<file path="config.mk">
export PLATFORM = ihp-sg13g2
export DESIGN_NAME = multi_edge_detect
export DESIGN_NICKNAME = d
export VERILOG_FILES = /design/src/rtl/edge_pkg.sv /design/src/rtl/edge_chan.sv /design/src/rtl/multi_edge_detect.sv
export SDC_FILE = /design/constraint.sdc
export NUM_CORES = 1
export LEC_CHECK = 0
export ABC_CLOCK_PERIOD_IN_PS = 800
export BUFFER_PORTS_ARGS = -buffer_cell sg13g2_buf_2
export CORE_MARGIN = 22
export CORE_UTILIZATION = 38
export DETAILED_ROUTE_END_ITERATION = 10
export PLACE_DENSITY_LB_ADDON = 0.3
export SETUP_SLACK_MARGIN = 0.4
export SLEW_MARGIN = 20
export SYNTH_ARGS = -nofsm -noshare
export SYNTH_HDL_FRONTEND = slang
export SYNTH_SLANG_ARGS = --single-unit
</file>
<file path="constraint.sdc">
create_clock -name clk -period 0.8 [get_ports clk]
set_input_delay 0.04 -clock clk [delete_from_list [all_inputs] [get_ports clk]]
set_output_delay 0.04 -clock clk [all_outputs]
set_load 0.01 [all_outputs]
</file>
<file path="src/rtl/edge_pkg.sv">
// Shared defaults and types for the multi-channel synchroniser / glitch filter / edge detector.
package edge_pkg;

    localparam int DEF_SYNC_STAGES = 2;
    localparam int DEF_FILT_LEN    = 3;

    typedef struct packed {
        logic rise;
        logic fall;
        logic level;
    } edge_evt_t;

    // Filter counter width: max(1, $clog2(filt_len)).
    function automatic int fc_width(input int filt_len);
        return ($clog2(filt_len) < 1) ? 1 : $clog2(filt_len);
    endfunction

endpackage

</file>
<file path="src/rtl/edge_chan.sv">
// One input channel: synchroniser chain, glitch filter, registered edge pulses and,
// with EDGE_CNT_EN defined, saturating rise/fall counters.
module edge_chan
    import edge_pkg::*;
#(
    parameter int SYNC_STAGES = DEF_SYNC_STAGES,
    parameter int FILT_LEN    = DEF_FILT_LEN,
    parameter bit RST_LEVEL   = 1'b1
`ifdef EDGE_CNT_EN
    ,
    parameter int CNT_W       = 8
`endif
) (
    input  logic             clk,
    input  logic             n_rst,
    input  logic             sig_i,
    input  logic             filt_en_i,
`ifdef EDGE_CNT_EN
    input  logic             cnt_clr_i,
    output logic [CNT_W-1:0] rise_cnt_o,
    output logic [CNT_W-1:0] fall_cnt_o,
`endif
    output edge_evt_t        evt_o
);

    localparam int FC_W = fc_width(FILT_LEN);
    localparam logic [FC_W-1:0] FC_LAST = FC_W'(FILT_LEN - 1);

    logic [SYNC_STAGES-1:0] sync_q, sync_d;
    logic [FC_W-1:0]        fc_q, fc_d;
    logic                   level_q, level_d;
    logic                   rise_q, rise_d;
    logic                   fall_q, fall_d;
    logic                   ss;

    assign ss = sync_q[SYNC_STAGES-1];

    always_comb begin
        sync_d  = {sync_q[SYNC_STAGES-2:0], sig_i};
        level_d = level_q;
        fc_d    = '0;
        if (ss != level_q) begin
            // Bypass, or the disagreement has now persisted for FILT_LEN samples.
            if (!filt_en_i || fc_q == FC_LAST) begin
                level_d = ss;
            end else begin
                fc_d = fc_q + 1'b1;
            end
        end
        rise_d = ~level_q &  level_d;
        fall_d =  level_q & ~level_d;
    end

    always_ff @(posedge clk or negedge n_rst) begin
        if (!n_rst) begin
            sync_q  <= {SYNC_STAGES{RST_LEVEL}};
            fc_q    <= '0;
            level_q <= RST_LEVEL;
            rise_q  <= 1'b0;
            fall_q  <= 1'b0;
        end else begin
            sync_q  <= sync_d;
            fc_q    <= fc_d;
            level_q <= level_d;
            rise_q  <= rise_d;
            fall_q  <= fall_d;
        end
    end

    assign evt_o.rise  = rise_q;
    assign evt_o.fall  = fall_q;
    assign evt_o.level = level_q;

`ifdef EDGE_CNT_EN
    logic [CNT_W-1:0] rise_cnt_q, rise_cnt_d;
    logic [CNT_W-1:0] fall_cnt_q, fall_cnt_d;

    // Counts the visible pulse; a clear in the same cycle wins.
    always_comb begin
        rise_cnt_d = rise_cnt_q;
        fall_cnt_d = fall_cnt_q;
        if (cnt_clr_i) begin
            rise_cnt_d = '0;
            fall_cnt_d = '0;
        end else begin
            if (rise_q && rise_cnt_q != '1) rise_cnt_d = rise_cnt_q + 1'b1;
            if (fall_q && fall_cnt_q != '1) fall_cnt_d = fall_cnt_q + 1'b1;
        end
    end

    always_ff @(posedge clk or negedge n_rst) begin
        if (!n_rst) begin
            rise_cnt_q <= '0;
            fall_cnt_q <= '0;
        end else begin
            rise_cnt_q <= rise_cnt_d;
            fall_cnt_q <= fall_cnt_d;
        end
    end

    assign rise_cnt_o = rise_cnt_q;
    assign fall_cnt_o = fall_cnt_q;
`endif

endmodule

</file>
<file path="src/rtl/multi_edge_detect.sv">
// Multi-channel synchroniser, glitch filter and edge detector for the serial front-ends.
// Define EDGE_CNT_EN to add per-channel saturating edge counters and their ports.
module multi_edge_detect
    import edge_pkg::*;
#(
    parameter int NUM_CH      = 4,
    parameter int SYNC_STAGES = DEF_SYNC_STAGES,
    parameter int FILT_LEN    = DEF_FILT_LEN,
    parameter bit RST_LEVEL   = 1'b1,
    parameter int CNT_W       = 8
) (
    input  logic                    clk,
    input  logic                    n_rst,
    input  logic [NUM_CH-1:0]       sig_in,
    input  logic                    filt_en,
`ifdef EDGE_CNT_EN
    input  logic                    cnt_clr,
    output logic [NUM_CH*CNT_W-1:0] rise_cnt,
    output logic [NUM_CH*CNT_W-1:0] fall_cnt,
`endif
    output logic [NUM_CH-1:0]       level_out,
    output logic [NUM_CH-1:0]       rising_edge_found,
    output logic [NUM_CH-1:0]       falling_edge_found
);

    if (NUM_CH < 1 || SYNC_STAGES < 2 || FILT_LEN < 1 || CNT_W < 1) begin : g_param_check
        $error("multi_edge_detect: illegal parameter value");
    end

    for (genvar ch = 0; ch < NUM_CH; ch++) begin : g_chan
        edge_evt_t evt;

        edge_chan #(
            .SYNC_STAGES(SYNC_STAGES),
            .FILT_LEN   (FILT_LEN),
            .RST_LEVEL  (RST_LEVEL)
`ifdef EDGE_CNT_EN
            ,
            .CNT_W      (CNT_W)
`endif
        ) u_chan (
            .clk       (clk),
            .n_rst     (n_rst),
            .sig_i     (sig_in[ch]),
            .filt_en_i (filt_en),
`ifdef EDGE_CNT_EN
            .cnt_clr_i (cnt_clr),
            .rise_cnt_o(rise_cnt[ch*CNT_W +: CNT_W]),
            .fall_cnt_o(fall_cnt[ch*CNT_W +: CNT_W]),
`endif
            .evt_o     (evt)
        );

        assign level_out[ch]          = evt.level;
        assign rising_edge_found[ch]  = evt.rise;
        assign falling_edge_found[ch] = evt.fall;
    end

endmodule

</file>
After elaboration in Yosys (flattened, before gate mapping)
Index checks and enable logic that the tools add are counted.
- register bits: 28
- latch bits: 0
- memory bits (writable): 0
- ROM bits: 0
- input port bits: 7
- word-level logic and storage cells: 69
- memories: 0
- add/subtract/negate cells: 4
- multiply operators: 0
- div/mod/pow operators: 0
- magnitude comparators: 0
- eq/ne operators: 8
- shift operators: 0
- muxes and demuxes: 16
- bitwise operators: 16
- reduce and logical (&&, ||, !) cells: 5
- operators with widths (cell ; count):
    two-way mux 2 bit ; 8
    adder 2 x 1 -> 2 bit, second input constant ; 4
    bitwise AND 1 bit ; 8
    equality test 2 bit, second input constant ; 4
    two-way mux 1 bit ; 8
    NOT 1 bit ; 8
    logical OR 1 bit ; 4
    inequality test 1 bit ; 4
    logical NOT 1 bit ; 1

Longest topological paths before layout
- word-level depth: 6
- depth in mapped cells: 3
- mapped depth without buffers: 3

Cells and area by module
Synthesis repeated with hierarchy kept, for this count alone.
- cells, all modules: 88
- area, all modules: 1945.0 um2
- by module, submodules not included (module ; instances ; cells an instance ; area an instance (um2) ; seq. area each (um2)):
    edge_chan ; 4 ; 22 ; 486.3 ; 342.9

Worst setup path before layout
Ideal clock, no wire load.
- path type: register to register
- start: register g_chan[0].u_chan.level_q
- end: register g_chan[0].u_chan.fc_q[1]
- library setup time: 120 ps
- data arrival time: 527 ps
- required time: 680 ps
- setup slack: 153 ps
- stages on the path, launching flop included: 4
- period minus slack after synthesis: 647 ps
- cell sequence: dfrbpq_1 > nor2b_2 > or2_1 > and4_1
- cells in the longest elaborated chain, start to end: 2
- RTL lines (element ; RTL line ; source):
    start, declared ; edge_chan.sv:31 ; logic level_q, level_d;
    start signal, assigned ; edge_chan.sv:64 ; level_q <= level_d;
    inequality test 1 bit ; edge_chan.sv:42 ; if (ss != level_q) begin
    two-way mux 2 bit ; edge_chan.sv:42 ;
    named net g_chan[0].u_chan.fc_d[1] ; edge_chan.sv:30 ; logic [FC_W-1:0] fc_q, fc_d;
    end signal, assigned ; edge_chan.sv:57 ; fc_q <= '0;
    end signal, assigned ; edge_chan.sv:63 ; fc_q <= fc_d;
    end, declared ; edge_chan.sv:30 ;
The timed path passes the listed nets, and every way through them passes these cells.

Final worst setup path
- start: register g_chan[0].u_chan.sync_q[1]
- end: register g_chan[0].u_chan.fc_q[0]
- cells in the longest elaborated chain, start to end: 2
- RTL lines (element ; RTL line ; source):
    start, declared ; edge_chan.sv:29 ; logic [SYNC_STAGES-1:0] sync_q, sync_d;
    start signal, assigned ; edge_chan.sv:56 ; sync_q <= {SYNC_STAGES{RST_LEVEL}};
    start signal, assigned ; edge_chan.sv:62 ; sync_q <= sync_d;
    inequality test 1 bit ; edge_chan.sv:42 ;
    two-way mux 2 bit ; edge_chan.sv:42 ;
    named net g_chan[0].u_chan.fc_d[0] ; edge_chan.sv:30 ;
The timed path passes the listed nets, and every way through them passes these cells.

==> flow_summary.ini <==
[detailed_routing]
routedWlPerCell_um = 22.7
initialDrtViolationCount = 34
avgViaCountPerCell = 5.15
vias = 659
routed_wl_um = 2900
first_pass_iters = 4
ant_nets = 0
drc = 0

[critical_path]
r2r_end = g_chan[0].u_chan.fc_q[0]$_DFF_PN0_
critPathRequiredTime_ps = 880
worst_path_max_delay_cell = dfrbpq_2
critPathMaxFanout = 3
crit_path_start = g_chan[0].u_chan.sync_q[1]$_DFF_PN1_
start_kind = flop
r2r-start = g_chan[0].u_chan.sync_q[1]$_DFF_PN1_
ff2ff_setup_slack_ps = 130
critPathMaxStageDelay_ps = 210
cp.arrival_ps = 750
r2r_cells = 3
cp_cell_sequence = nor2b_2 -> or2_1 -> and4_1
end_kind = flop
critPathKind = reg2reg

[timing]
maxSlewHeadroom_pct = 91.4
max_freq_mhz = 1480
slew_violations = 0
tightest_slew_ps = 216
tns_ps = 0
fin_crit_sh_pct = 84.2
drv_fanout = 0
min_period_ps = 674
rsz0062_at_grt = yes
finalSetupViolCount = 0
finalHoldViolations = 1
finClkSkew_ps = 0.841
holdWs_ps = -53.6

[layout]
diodes = 0
final_util_pct = 51.7
area_growth_syn_to_layout_pct = 28.6
num-nets-final = 135
final_cells = 128
stdcell_area_um2 = 2500
drive_gt1_share_pct = 42.2

[floorplanning]
tap_cells = 0
fp.dieH_um = 115
die_area_um2 = 13300
rows = 18
core_um2 = 4830
die_w_um = 115
start_util_pct = 40.2
ios = 19

[cts]
clk_root_buffer_cell = buf_4
htreeDepth = 2
clkTransAtPathRegs_ps = 50
tritoncts = built
cts_made_buffers = 5
numClockSinks = 28
clockBufferDepth = 2
clock_latency_ps = 190

[yosys]
syn_area_um2 = 1940
yosysWarnings = 1
yosysUniqueCellTypes = 17
ys_seq_elements = 28
yosysMostFrequentCell = dfrbpq_1
synthCells = 87
ys_seq_area_share_pct = 70.7
syn-num-nets = 94
synth_common_cells = dfrbpq_1, buf_1, inv_1
synth_top_area_share_pct = 70.7
synth_flop_cell = dfrbpq_1
synth_largest_area_cell = dfrbpq_1
synthTopCellsByArea = dfrbpq_1, buf_1, inv_1, nor4_1, mux2_1
post_synth.cell_area_avg_um2 = 22.3

[grt]
grt_pass1_wl_um = 4310
overflow = 0
grt_max_degree = 9
grt_usage_pct = 3.10
antenna_found_initial = 0
grt_pass1_vias = 651

[place]
place_congestion = 0.490
place_hpwl_um = 1830
dpl_cell_area_um2 = 2060
io_buffers = 18
placed_cells = 98

[status]
violations = hold timing
outcome = complete, but fails checks

[power]
peakVddDrop_mv = 4.47
p_leak_nw = 162
p_per_area_nw_per_um2 = 1150

[min_path]
hold_path.class = in2reg
hp-start = sig_in[0]
hold_end = g_chan[0].u_chan.sync_q[0]$_DFF_PN1_
hold_depth = 2

[job]
drv_cap = 0
[final cells by class]
cell class,count,area [um2]
Multi-Input combinational cell,33,432
Clock buffer,7,87.1
Timing Repair Buffer,46,474
Fill cell,274,2340
Inverter,14,111
Sequential cell,28,1390
[flip-flops by register name (all words and copies together), names as in the netlist]
name	cells
g_chan.u_chan.rise_q	4
g_chan.u_chan.sync_q	8
g_chan.u_chan.fall_q	4
g_chan.u_chan.level_q	4
g_chan.u_chan.fc_q	8
[per-stage QoR]
| stage | setup slack, ps | total power, W |
|---|---|---|
| global route | 97.4 | 0.00298 |
| floorplan | 156 | 0.00216 |
| finish | 126 | 0.00288 |
| CTS | 149 | 0.00285 |
| detailed placement | 122 | 0.00224 |
| global placement | 147 | 0.00222 |
[how the worst max path moves through the flow]
stage / endpoint / cells after the start
after floorplan: g_chan[0].u_chan.level_q$_DFF_PN1_ / 3
after global placement: g_chan[0].u_chan.level_q$_DFF_PN1_ / 3
after detailed placement: g_chan[0].u_chan.level_q$_DFF_PN1_ / 3
after CTS: g_chan[0].u_chan.level_q$_DFF_PN1_ / 3
after global routing: g_chan[0].u_chan.fc_q[0]$_DFF_PN0_ / 3
final: g_chan[0].u_chan.fc_q[0]$_DFF_PN0_ / 3
[cell usage in the layout, fill, tap and decap left out]
cell,count
buf_8,5
nor4_1,3
mux2_1,3
and2_1,5
a21o_1,3
or2_1,1
buf_1,23
buf_4,5
inv_4,5
nor2_1,3
and4_1,2
dfrbpq_1,16
o21ai_1,1
and3_1,3
mux2_2,1
nor2b_2,2
dfrbpq_2,12
inv_2,4
inv_1,5
xnor2_1,3
dlygate4sd3_1,3
nor4_2,3
buf_2,17
[kinds of logic (layout without fill, tap and decap cells)]
logic type	after synthesis	count (layout)	synth area share, %
buffers and inverters	26	67	8.79
AO/OA/AOI/OAI	4	4	2.43
multiplexers	4	4	3.83
flip-flops	28	28	70.7
XOR/XNOR	3	3	2.24
AND/OR/NAND/NOR	22	22	12.1
[metal layers]
metal,part of all wire [%],up-vias,routed length [um],GRT usage (%)
Metal1,-,372,-,-
Metal2,66,285,1910,9.45
Metal3,34,2,991,3.70
Metal4,0.10,0,3,0
Metal5,0,-,0,0
[worst max-delay path, delay by kind of cell, from the launching register on]
family	cells	cell delay (ps)
AND/OR/NAND/NOR	3	350
flip-flops	1	210
[power breakdown]
| part | switching (W) | total [W] | internal, W |
|---|---|---|---|
| combinational | 0.000121 | 0.000297 | 0.000176 |
| clock | 0.000280 | 0.000539 | 0.000259 |
| sequential | 0.0000445 | 0.00205 | 0.00200 |
| total | 0.000446 | 0.00288 | 0.00244 |
[timing repair]
action / in CTS / in global routing
hold buffers: 2 / 1
endpoints found under the setup margin: 32 / 32
resized for setup: 20 / 12
endpoints found under the hold margin: 4 / 2
setup buffers: 15 / 5
pin swaps: 8 / 3
Power figures use the tool's default switching activity.
